==> config.mk <==
export PLATFORM = asap7
export DESIGN_NAME = alu_op_sequencer
export DESIGN_NICKNAME = d
export VERILOG_FILES = /design/src/rtl/alu_pkg.sv /design/src/rtl/alu_flag_gen.sv /design/src/rtl/alu_op_sequencer.sv
export SDC_FILE = /design/constraint.sdc
export NUM_CORES = 1
export LEC_CHECK = 0
export ABC_AREA = 1
export BUFFER_PORTS_ARGS = -buffer_cell BUFx3_ASAP7_75t_R
export CAP_MARGIN = 10
export CORE_MARGIN = 2.5
export CORE_UTILIZATION = 57
export CORNER = TC
export CTS_CLUSTER_DIAMETER = 5
export DETAILED_ROUTE_END_ITERATION = 7
export HOLD_SLACK_MARGIN = 15.0
export PLACE_DENSITY = 0.87
export SYNTH_ARGS = -nofsm -noshare
export SYNTH_HDL_FRONTEND = slang
export SYNTH_SLANG_ARGS = --single-unit
==> constraint.sdc <==
# times in ps, capacitances in fF
create_clock -name clk -period 330 [get_ports clk]
set_clock_uncertainty 10 [all_clocks]
set_input_delay 66 -clock clk [delete_from_list [all_inputs] [get_ports clk]]
set_output_delay 66 -clock clk [all_outputs]
set_load 5 [all_outputs]
==> src/rtl/alu_pkg.sv <==
// ============================================================================
// Module   : alu_pkg
// Purpose  : Shared opcodes, ALU selects and sequencer state encoding
// Revision : 1.0 - initial release
// ============================================================================
`default_nettype none

package alu_pkg;

   localparam int DEF_WIDTH  = 8;
   localparam int DEF_CODE_W = 3;

   localparam logic [2:0] OP_ADD  = 3'd0;
   localparam logic [2:0] OP_SUB  = 3'd1;
   localparam logic [2:0] OP_NEG  = 3'd2;
   localparam logic [2:0] OP_NOT  = 3'd3;
   localparam logic [2:0] OP_AND  = 3'd4;
   localparam logic [2:0] OP_CMP  = 3'd5;
   localparam logic [2:0] OP_ABS  = 3'd6;
   localparam logic [2:0] OP_RSVD = 3'd7;

   localparam logic [1:0] SEL_ADD = 2'd0;
   localparam logic [1:0] SEL_NOT = 2'd1;
   localparam logic [1:0] SEL_NEG = 2'd2;
   localparam logic [1:0] SEL_AND = 2'd3;

   typedef enum logic [1:0] {
      ST_IDLE  = 2'd0,
      ST_PASS1 = 2'd1,
      ST_PASS2 = 2'd2,
      ST_DONE  = 2'd3
   } state_t;

   function automatic logic is_two_pass(input logic [2:0] op);
      return (op == OP_SUB) || (op == OP_CMP) || (op == OP_ABS);
   endfunction

endpackage

`default_nettype wire

==> src/rtl/alu_flag_gen.sv <==
// ============================================================================
// Module   : alu_flag_gen
// Purpose  : Combinational Z/N/C/V flags for a finished ALU operation
// Revision : 1.0 - initial release
// ============================================================================
`default_nettype none

module alu_flag_gen
   import alu_pkg::*;
#(
   parameter int WIDTH  = DEF_WIDTH,
   parameter int CODE_W = DEF_CODE_W
) (
   input  logic [CODE_W-1:0] op,
   input  logic [WIDTH-1:0]  a,
   input  logic [WIDTH-1:0]  b,
   input  logic [WIDTH-1:0]  x,
   input  logic              cout,
   output logic              z,
   output logic              n,
   output logic              c,
   output logic              v
);

   localparam int MSB = WIDTH - 1;

   always_comb begin
      z = (x == '0);
      n = x[MSB];
      c = 1'b0;
      v = 1'b0;
      case (op)
         OP_ADD: begin
            c = cout;
            v = (a[MSB] == b[MSB]) && (x[MSB] != a[MSB]);
         end
         OP_SUB, OP_CMP: begin
            // a + (-0) never carries, yet nothing is borrowed
            c = cout || (b == '0);
            v = (a[MSB] != b[MSB]) && (x[MSB] != a[MSB]);
         end
         OP_ABS: begin
            // only the most negative input yields a negative magnitude
            v = x[MSB];
         end
         default: ;
      endcase
   end

endmodule

`default_nettype wire

==> src/rtl/alu_op_sequencer.sv <==
// ============================================================================
// Module   : alu_op_sequencer
// Purpose  : Request/response front end sequencing one- and two-pass ALU ops
// Revision : 1.0 - initial release
// ============================================================================
`default_nettype none

module alu_op_sequencer
   import alu_pkg::*;
#(
   parameter int WIDTH  = DEF_WIDTH,
   parameter int CODE_W = DEF_CODE_W
) (
   input  logic              clk,
   input  logic              reset,
   input  logic              req_valid,
   output logic              req_ready,
   input  logic [CODE_W-1:0] req_op,
   input  logic [WIDTH-1:0]  req_a,
   input  logic [WIDTH-1:0]  req_b,
   output logic [1:0]        alu_sel,
   output logic [WIDTH-1:0]  alu_a,
   output logic [WIDTH-1:0]  alu_b,
   input  logic [WIDTH-1:0]  alu_x,
   input  logic              alu_cout,
   output logic              rsp_valid,
   input  logic              rsp_ready,
   output logic [WIDTH-1:0]  rsp_x,
   output logic              rsp_z,
   output logic              rsp_n,
   output logic              rsp_c,
   output logic              rsp_v,
   output logic              rsp_err
);

   localparam int MSB = WIDTH - 1;

   state_t            r_state, w_state_nxt;
   logic [CODE_W-1:0] r_op, w_op_nxt;
   logic [WIDTH-1:0]  r_a, w_a_nxt;
   logic [WIDTH-1:0]  r_b, w_b_nxt;
   logic [WIDTH-1:0]  r_tmp, w_tmp_nxt;
   logic [1:0]        r_alu_sel, w_alu_sel_nxt;
   logic [WIDTH-1:0]  r_alu_a, w_alu_a_nxt;
   logic [WIDTH-1:0]  r_alu_b, w_alu_b_nxt;
   logic [WIDTH-1:0]  r_rsp_x, w_rsp_x_nxt;
   logic              r_z, w_z_nxt;
   logic              r_n, w_n_nxt;
   logic              r_c, w_c_nxt;
   logic              r_v, w_v_nxt;
   logic              r_err, w_err_nxt;

   logic [WIDTH-1:0]  w_abs;
   logic [WIDTH-1:0]  w_flag_x;
   logic              w_z, w_n, w_c, w_v;

   assign w_abs    = r_a[MSB] ? r_tmp : r_a;
   assign w_flag_x = ((r_state == ST_PASS2) && (r_op == OP_ABS)) ? w_abs : alu_x;

   alu_flag_gen #(
      .WIDTH  (WIDTH),
      .CODE_W (CODE_W)
   ) u_flag_gen (
      .op   (r_op),
      .a    (r_a),
      .b    (r_b),
      .x    (w_flag_x),
      .cout (alu_cout),
      .z    (w_z),
      .n    (w_n),
      .c    (w_c),
      .v    (w_v)
   );

   assign req_ready = (r_state == ST_IDLE) && !reset;
   assign rsp_valid = (r_state == ST_DONE);
   assign alu_sel   = r_alu_sel;
   assign alu_a     = r_alu_a;
   assign alu_b     = r_alu_b;
   assign rsp_x     = r_rsp_x;
   assign rsp_z     = r_z;
   assign rsp_n     = r_n;
   assign rsp_c     = r_c;
   assign rsp_v     = r_v;
   assign rsp_err   = r_err;

   always_ff @(posedge clk) begin
      if (reset) begin
         r_state   <= ST_IDLE;
         r_op      <= '0;
         r_a       <= '0;
         r_b       <= '0;
         r_tmp     <= '0;
         r_alu_sel <= SEL_ADD;
         r_alu_a   <= '0;
         r_alu_b   <= '0;
         r_rsp_x   <= '0;
         r_z       <= 1'b0;
         r_n       <= 1'b0;
         r_c       <= 1'b0;
         r_v       <= 1'b0;
         r_err     <= 1'b0;
      end else begin
         r_state   <= w_state_nxt;
         r_op      <= w_op_nxt;
         r_a       <= w_a_nxt;
         r_b       <= w_b_nxt;
         r_tmp     <= w_tmp_nxt;
         r_alu_sel <= w_alu_sel_nxt;
         r_alu_a   <= w_alu_a_nxt;
         r_alu_b   <= w_alu_b_nxt;
         r_rsp_x   <= w_rsp_x_nxt;
         r_z       <= w_z_nxt;
         r_n       <= w_n_nxt;
         r_c       <= w_c_nxt;
         r_v       <= w_v_nxt;
         r_err     <= w_err_nxt;
      end
   end

   // ALU drive registers are loaded for the state being entered, else zero
   always_comb begin
      w_state_nxt   = r_state;
      w_op_nxt      = r_op;
      w_a_nxt       = r_a;
      w_b_nxt       = r_b;
      w_tmp_nxt     = r_tmp;
      w_alu_sel_nxt = SEL_ADD;
      w_alu_a_nxt   = '0;
      w_alu_b_nxt   = '0;
      w_rsp_x_nxt   = r_rsp_x;
      w_z_nxt       = r_z;
      w_n_nxt       = r_n;
      w_c_nxt       = r_c;
      w_v_nxt       = r_v;
      w_err_nxt     = r_err;

      case (r_state)
         ST_IDLE: begin
            if (req_valid && req_ready) begin
               w_op_nxt    = req_op;
               w_a_nxt     = req_a;
               w_b_nxt     = req_b;
               w_state_nxt = ST_PASS1;
               case (req_op)
                  OP_ADD: begin
                     w_alu_sel_nxt = SEL_ADD;
                     w_alu_a_nxt   = req_a;
                     w_alu_b_nxt   = req_b;
                  end
                  OP_AND: begin
                     w_alu_sel_nxt = SEL_AND;
                     w_alu_a_nxt   = req_a;
                     w_alu_b_nxt   = req_b;
                  end
                  OP_NOT: begin
                     w_alu_sel_nxt = SEL_NOT;
                     w_alu_a_nxt   = req_a;
                  end
                  OP_NEG, OP_ABS: begin
                     w_alu_sel_nxt = SEL_NEG;
                     w_alu_a_nxt   = req_a;
                  end
                  OP_SUB, OP_CMP: begin
                     w_alu_sel_nxt = SEL_NEG;
                     w_alu_a_nxt   = req_b;
                  end
                  default: begin
                     w_state_nxt = ST_DONE;
                     w_rsp_x_nxt = '0;
                     w_z_nxt     = 1'b0;
                     w_n_nxt     = 1'b0;
                     w_c_nxt     = 1'b0;
                     w_v_nxt     = 1'b0;
                     w_err_nxt   = 1'b1;
                  end
               endcase
            end
         end

         ST_PASS1: begin
            if (is_two_pass(r_op)) begin
               w_tmp_nxt     = alu_x;
               w_state_nxt   = ST_PASS2;
               w_alu_sel_nxt = SEL_ADD;
               if (r_op == OP_ABS) begin
                  // pass-through step: magnitude + 0
                  w_alu_a_nxt = r_a[MSB] ? alu_x : r_a;
               end else begin
                  w_alu_a_nxt = r_a;
                  w_alu_b_nxt = alu_x;
               end
            end else begin
               w_rsp_x_nxt = alu_x;
               w_z_nxt     = w_z;
               w_n_nxt     = w_n;
               w_c_nxt     = w_c;
               w_v_nxt     = w_v;
               w_err_nxt   = 1'b0;
               w_state_nxt = ST_DONE;
            end
         end

         ST_PASS2: begin
            if (r_op == OP_CMP) begin
               w_rsp_x_nxt = r_a;
            end else if (r_op == OP_ABS) begin
               w_rsp_x_nxt = w_abs;
            end else begin
               w_rsp_x_nxt = alu_x;
            end
            w_z_nxt     = w_z;
            w_n_nxt     = w_n;
            w_c_nxt     = w_c;
            w_v_nxt     = w_v;
            w_err_nxt   = 1'b0;
            w_state_nxt = ST_DONE;
         end

         ST_DONE: begin
            if (rsp_ready) begin
               w_state_nxt = ST_IDLE;
            end
         end

         default: w_state_nxt = ST_IDLE;
      endcase
   end

endmodule

`default_nettype wire

==> results of run 1 <==
## Yosys cell counts, drive strengths merged
| library cell | instances |
|---|---|
| OA211 | 2 |
| AO21 | 29 |
| OAI21 | 17 |
| AND3 | 27 |
| AND4 | 3 |
| AOI211 | 1 |
| AOI21 | 51 |
| OA21 | 24 |
| NAND2 | 38 |
| OR3 | 8 |
| DFFHQN | 60 |
| AND2 | 25 |
| INV | 59 |
| AO32 | 8 |
| NAND3 | 5 |
| AOI22 | 1 |
| NOR2 | 48 |
| BUF | 21 |
| XOR2 | 1 |
## logic make-up (layout without fill, tap and decap cells)
| logic type | after synthesis | in the layout | synth area share, % |
|---|---|---|---|
| buffers and inverters | 80 | 156 | 9.02 |
| AND/OR/NAND/NOR | 154 | 154 | 28.4 |
| flip-flops | 60 | 60 | 34.2 |
| AO/OA/AOI/OAI | 133 | 133 | 28.1 |
| XOR/XNOR | 1 | 1 | 0.313 |
## per-stage QoR
| step | total power, uW | setup slack, ps | utilization, % | instance area [sq um] | hold WS (ps) |
|---|---|---|---|---|---|
| floorplan | 375 | 76.7 | - | 51.2 | 41.4 |
| global placement | 405 | 46.1 | 66.8 | 57.6 | 43.2 |
| detailed placement | 407 | 38.1 | 66.8 | 57.6 | 43.8 |
| CTS | 597 | 21.7 | 69.9 | 60.3 | 15.2 |
| global route | 612 | 10.4 | 70.1 | 60.4 | 19.4 |
| finish | 598 | 20.0 | 70.1 | 60.4 | 22.3 |
## flip-flops by register name, summed over array words and instances, names as in the netlist
register	cells
alu_a	8
alu_b	8
alu_sel	2
r_a	8
r_b	8
r_op	3
r_state	2
r_tmp	8
rsp_c	1
rsp_err	1
rsp_n	1
rsp_v	1
rsp_x	8
rsp_z	1
## worst paths after layout
check                   from         to  slack (ps)  depth (start not counted)
hold reg to reg        rsp_n      rsp_n          42                          1
setup / recovery  r_state[0]  req_ready          20                          2
hold / removal      req_a[1]   alu_a[1]          22                          4
setup reg to reg     r_op[1]   alu_a[4]          23                          7
## worst reg2reg max path, stage delays in order, from the launching register on
cell	delay [ps]
DFFHQNx1	71
INVx2	20
NAND3x2	25
INVx2	29
NAND2x1	62
NOR2x1	26
OR3x1	36
AOI21x1	13
## routing by layer
layer  global-route usage, %  vias to the layer above
M1                         -                     1547
M2                      14.5                     2032
M3                      13.5                      288
M4                      2.62                       51
M5                      2.78                        0
M6                         0                        0
M7                         0                        -
## cell type report
class / instances / area (sq um) / area share, %
multi-input combinational: 288 / 29.1 / 48.2
clock inverter: 4 / 0.394 / 0.651
tap: 68 / 1.98 / 3.28
timing repair buffer: 81 / 6.95 / 11.5
inverter: 59 / 2.77 / 4.58
clock buffer: 12 / 1.74 / 2.87
sequential: 60 / 17.5 / 29.0
## repair_timing
item | in CTS | in global routing
setup buffers | 0 | 0
endpoints found under the hold margin | 7 | 2
setup endpoints to repair | 0 | 0
hold buffers | 7 | 2
## power groups by stage
stage | clock, uW | sequential [uW] | combinational (uW)
finish | 199 | 244 | 155
detailed placement | 0 | 254 | 153
floorplan | 0 | 252 | 123
global placement | 0 | 254 | 151
CTS | 199 | 244 | 155
global route | 206 | 245 | 162
==> results.md, run 1 <==
- Arrival time at the worst endpoint: 234 ps
- Max VDD drop: 3.54 mV
- Largest area contributor in the netlist: DFFHQNx1
- #FFs+latches synth: 60
- M3 WL: 562 um
- Most common cell after layout, fill and taps aside: BUFx3
- # diodes: 0
- Highest metal used: M5
- Remaining DRCs: 0
- Synth Cell Area: 51.2 sq um
- HPWL after DPL: 944 um
- CTS Buf Count: 9
- Critical path's top delay family: flip-flops
- Worst-path clk slew: 36 ps
- Yosys warns: 1
- Finished Layout Cells: 572
- Comb power frac: 25.9%
- Highest-delay cell along the critical path: DFFHQNx1
- Iter 0 DRT Violations: 65
- Final setup fails: 0
- Commonest non-fill, non-tap cells in the layout: BUFx3 (72), DFFHQNx1 (60), AOI21x1 (51)
- Sequential share of the synthesized area: 34.2%
- Global-route wire length before repair: 1.88 mm
- Crit Path Class: reg2out
- Int Pwr: 401 uW
- 1st-pass router iterations: 4
- Max-slew violation count: 0
- Detailed Route WL: 1.19 mm
- Switch Pwr: 198 uW
- Wl on M2: 412 um
- Worst min path class: in2reg
- Final Hold Viols: 0
- Gpl congestion: 0.577
- Pleak: 0.0574 uW
- Total of max-cap violations: 0
- # rows: 34
- Mapped Cells: 428
- Area Overhead vs Synth: 18.0%
- Worst Tran Pin Value: 111 ps
- I/O Buffers: 64
- Largest cells by area after synthesis: DFFHQNx1 (34%), AOI21x1 (12%), NOR2x1 (7.7%)
- Achievable Freq: 3.23 GHz
- WP data required: 254 ps
- CP Cell Sequence: AND3x1, BUFx3
- Antenna-violating nets left: 0
- WL per Instance: 2.08 um
- Setup TNS: 0 ps
- Capturing element type of the critical path: primary output
- CP max FO: 9
- Max-Slew Margin vs Limit: 65.4%
- Fill cells: 507
- Ports: 65
- PD cells: 9900 mW/mm^2
- Clock power frac: 33.2%
- Vias in the first global route: 3705
- H-tree Lvls: 3
- Via count: 3918
- Root Buffer: BUFx2
- Core ar.: 86.3 sq um
- Share of layout cells above drive strength 1: 32.9%
- Top cell type's share of synthesized area: 34.2%
- RSZ-0062 raised after global routing: false
- TritonCTS clock tree: built
- # resized after CTS: 0
- Die H: 14.5 um
- Clock sink count: 60
- Clk Latency, worst-skew pair: 65 ps
- Run status: completed
- Die ar.: 210 sq um
- Mean Syn Cell Area: 0.120 sq um
- Largest net degree at the start of global routing: 33
- Initial core utilization: 59.4%
- Clock tree buffer depth: 2
- Element type at the critical path start: flop
- Post-synthesis cell type count: 29
- Net Count, Synth: 460
- Nets: 531
- DP Cell Count: 547
- Worst path bufs/invs: 1
- Gr ovfl total: 0
- Minimum clock period: 310 ps
- M4 WL post-DR: 151 um
- Total GRT Usage: 6.88%
- Final period utilization: 93.9%
- Seq pwr share: 40.8%
- Slowest stage delay, CP: 76 ps
- Die W: 14.5 um
- Drt via density: 6.85
- Switch share: 33.0%
(Power assumes the default switching activity.)
==> run 2, diff against run 1 <==
- REMOVE_ABC_BUFFERS: default -> 1
==> results.md, run 2 (same netlist as run 1, synthesis figures left out) <==
- Fin worst setup slack: 16.6 ps (-3.38 ps)
- WL per Instance: 2.09 um (+0.39%)
- Max-Slew Margin vs Limit: 66.8% (+1.4 points)
- Busiest grt layer: M2
- Commonest non-fill, non-tap cells in the layout: BUFx3 (76), DFFHQNx1 (60), AOI21x1 (51)
- Root Buffer: BUFx2
- Fill cells: 438 (-14%)
- Utilization after layout: 70.6% (+0.56 points)
- H-tree Lvls: 3 (unchanged)
- Vias in the first global route: 3705 (unchanged)
- Largest net degree at the start of global routing: 28 (-15%)
- CP max FO: 10 (+1)
- DP Cell Count: 550 (+0.55%)
- M3 Use GR: 13.8% (+0.24 points)
- Remaining DRCs: 0 (unchanged)
- Minimum clock period: 313 ps (+3.38 ps)
- Run status: completed
- RSZ-0062 raised after global routing: false
- # rows: 34 (unchanged)
- I/O Buffers: 64 (unchanged)
- Final setup fails: 0 (unchanged)
- GR M2 Demand/Resource: 14.5% (about the same)
- Global-route wire length before repair: 1.86 mm (-0.90%)
- Achievable Freq: 3.19 GHz (-1.1%)
- WP data required: 254 ps (about the same)
- Setup slack at placement: 45.5 ps (+7.42 ps)
- Gpl congestion: 0.576 (-0.10%)
- Total GRT Usage: 6.90% (+0.021 points)
- Arrival time at the worst endpoint: 237 ps (+3 ps)
- Gr ovfl total: 0 (unchanged)
- M4 Track Usage GR: 2.94% (+0.32 points)
- Share of layout cells above drive strength 1: 33.7% (+0.72 points)
- Detailed Route WL: 1.20 mm (+1.1%)
- Wl on M2: 418 um (+1.5%)
- Worst Tran Pin Value: 106 ps (-4.52 ps)
- Final Hold Viols: 0 (unchanged)
- TritonCTS clock tree: built
- Element type at the critical path start: flop
- Worst-path clk slew: 33 ps (-3 ps)
- Cell area after layout: 60.9 sq um (+0.80%)
- Iter 0 DRT Violations: 69 (+6.2%)
- Via count: 3976 (+1.5%)
- Total of max-cap violations: 0 (unchanged)
- 1st-pass router iterations: 4 (unchanged)
- Die H: 14.5 um (unchanged)
- Nets: 536 (+0.94%)
- Die ar.: 210 sq um (unchanged)
- PD cells: 9930 mW/mm^2 (+0.37%)
- Area Overhead vs Synth: 18.9%
- Clock sink count: 60 (unchanged)
- Clk Latency, worst-skew pair: 64 ps (about the same)
- CTS Buf Count: 9 (unchanged)
- Antenna-violating nets left: 0 (unchanged)
- # diodes: 0 (unchanged)
- Max-slew violation count: 0 (unchanged)
- Clock tree buffer depth: 2 (unchanged)
- Final period utilization: 95.0% (+1.0 points)
- Initial core utilization: 59.4% (unchanged)
- Drt via density: 6.90 (+0.78%)
- HPWL after DPL: 954 um (+1.0%)
- M4 WL post-DR: 145 um (-4.0%)
- Finished Layout Cells: 576 (+0.70%)
- Most common cell after layout, fill and taps aside: BUFx3
- Crit Path Class: reg2out
- Core ar.: 86.3 sq um (unchanged)
- Worst min path class: in2reg
- Register area: 17.5 sq um (unchanged)
- Max VDD drop: 3.79 mV (+7.1%)
- Footprint of the multi-input gates: 29.1 sq um (about the same)
- Placement Cell Area: 57.9 sq um (+0.46%)
- Die W: 14.5 um (unchanged)
- Ports: 65 (unchanged)
- Capturing element type of the critical path: primary output
- Pleak: 0.0582 uW (+1.4%)
- M3 WL: 579 um (+3.0%)
-- run 2: cell types whose count changed in the layout (fill, tap and decap cells not counted), sizes merged --
cell	before	now
BUF	93	101
INV	63	59
-- run 2: path summary, 6_finish.rpt --
path	from	end	slack (ps)	cells after the start
max	r_state[1]	req_ready	17	3
min	rsp_ready	r_state[0]	22	4
max reg2reg	r_op[0]	alu_a[3]	33	7
min reg2reg	rsp_n	rsp_n	42	1
-- run 2: what timing repair did --
action                                  CTS  global route
setup buffers                             0             1
gates resized for setup                   1             0
endpoints found under the hold margin     5             4
gates cloned                              0             0
endpoints found under the setup margin    1             1
pin swaps                                 0             0
hold buffers                              5             5
-- run 2: area by class of cell --
class | instances | area share [%]
multi-input combinational | 288 | 47.8
sequential | 60 | 28.7
timing repair buffer | 86 | 12.1
inverter | 59 | 4.55
clock buffer | 15 | 3.57
tap | 68 | 3.26
-- run 2: power by group --
group | switching (uW) | internal, uW | total (uW)
clock | 79.9 | 123 | 203
sequential | 10.3 | 234 | 244
combinational | 95.9 | 61.7 | 158
total | 186 | 419 | 605
-- run 2: metal layers --
layer  up-vias  part of all wire, %
M7           -                    0
M6           0                    0
M5           0                  4.9
M4          54                   12
M3         277                   48
M2        2089                   35
M1        1556                    -
-- run 2: per-stage QoR --
stage | hold WS [ps] | setup TNS [ps] | power, uW
2_1_floorplan | 41.6 | -85.8 | 366
3_3_place_gp | 43.1 | 0 | 406
3_5_place_dp | 43.1 | 0 | 408
4_1_cts | 15.1 | 0 | 603
5_1_grt | 18.1 | 0 | 620
6_report | 21.7 | 0 | 605
-- run 2: critical path, cell delays in order (launching register included) --
cell      delay [ps]
DFFHQNx1          62
BUFx3             31
AND3x2            46
BUFx3             31
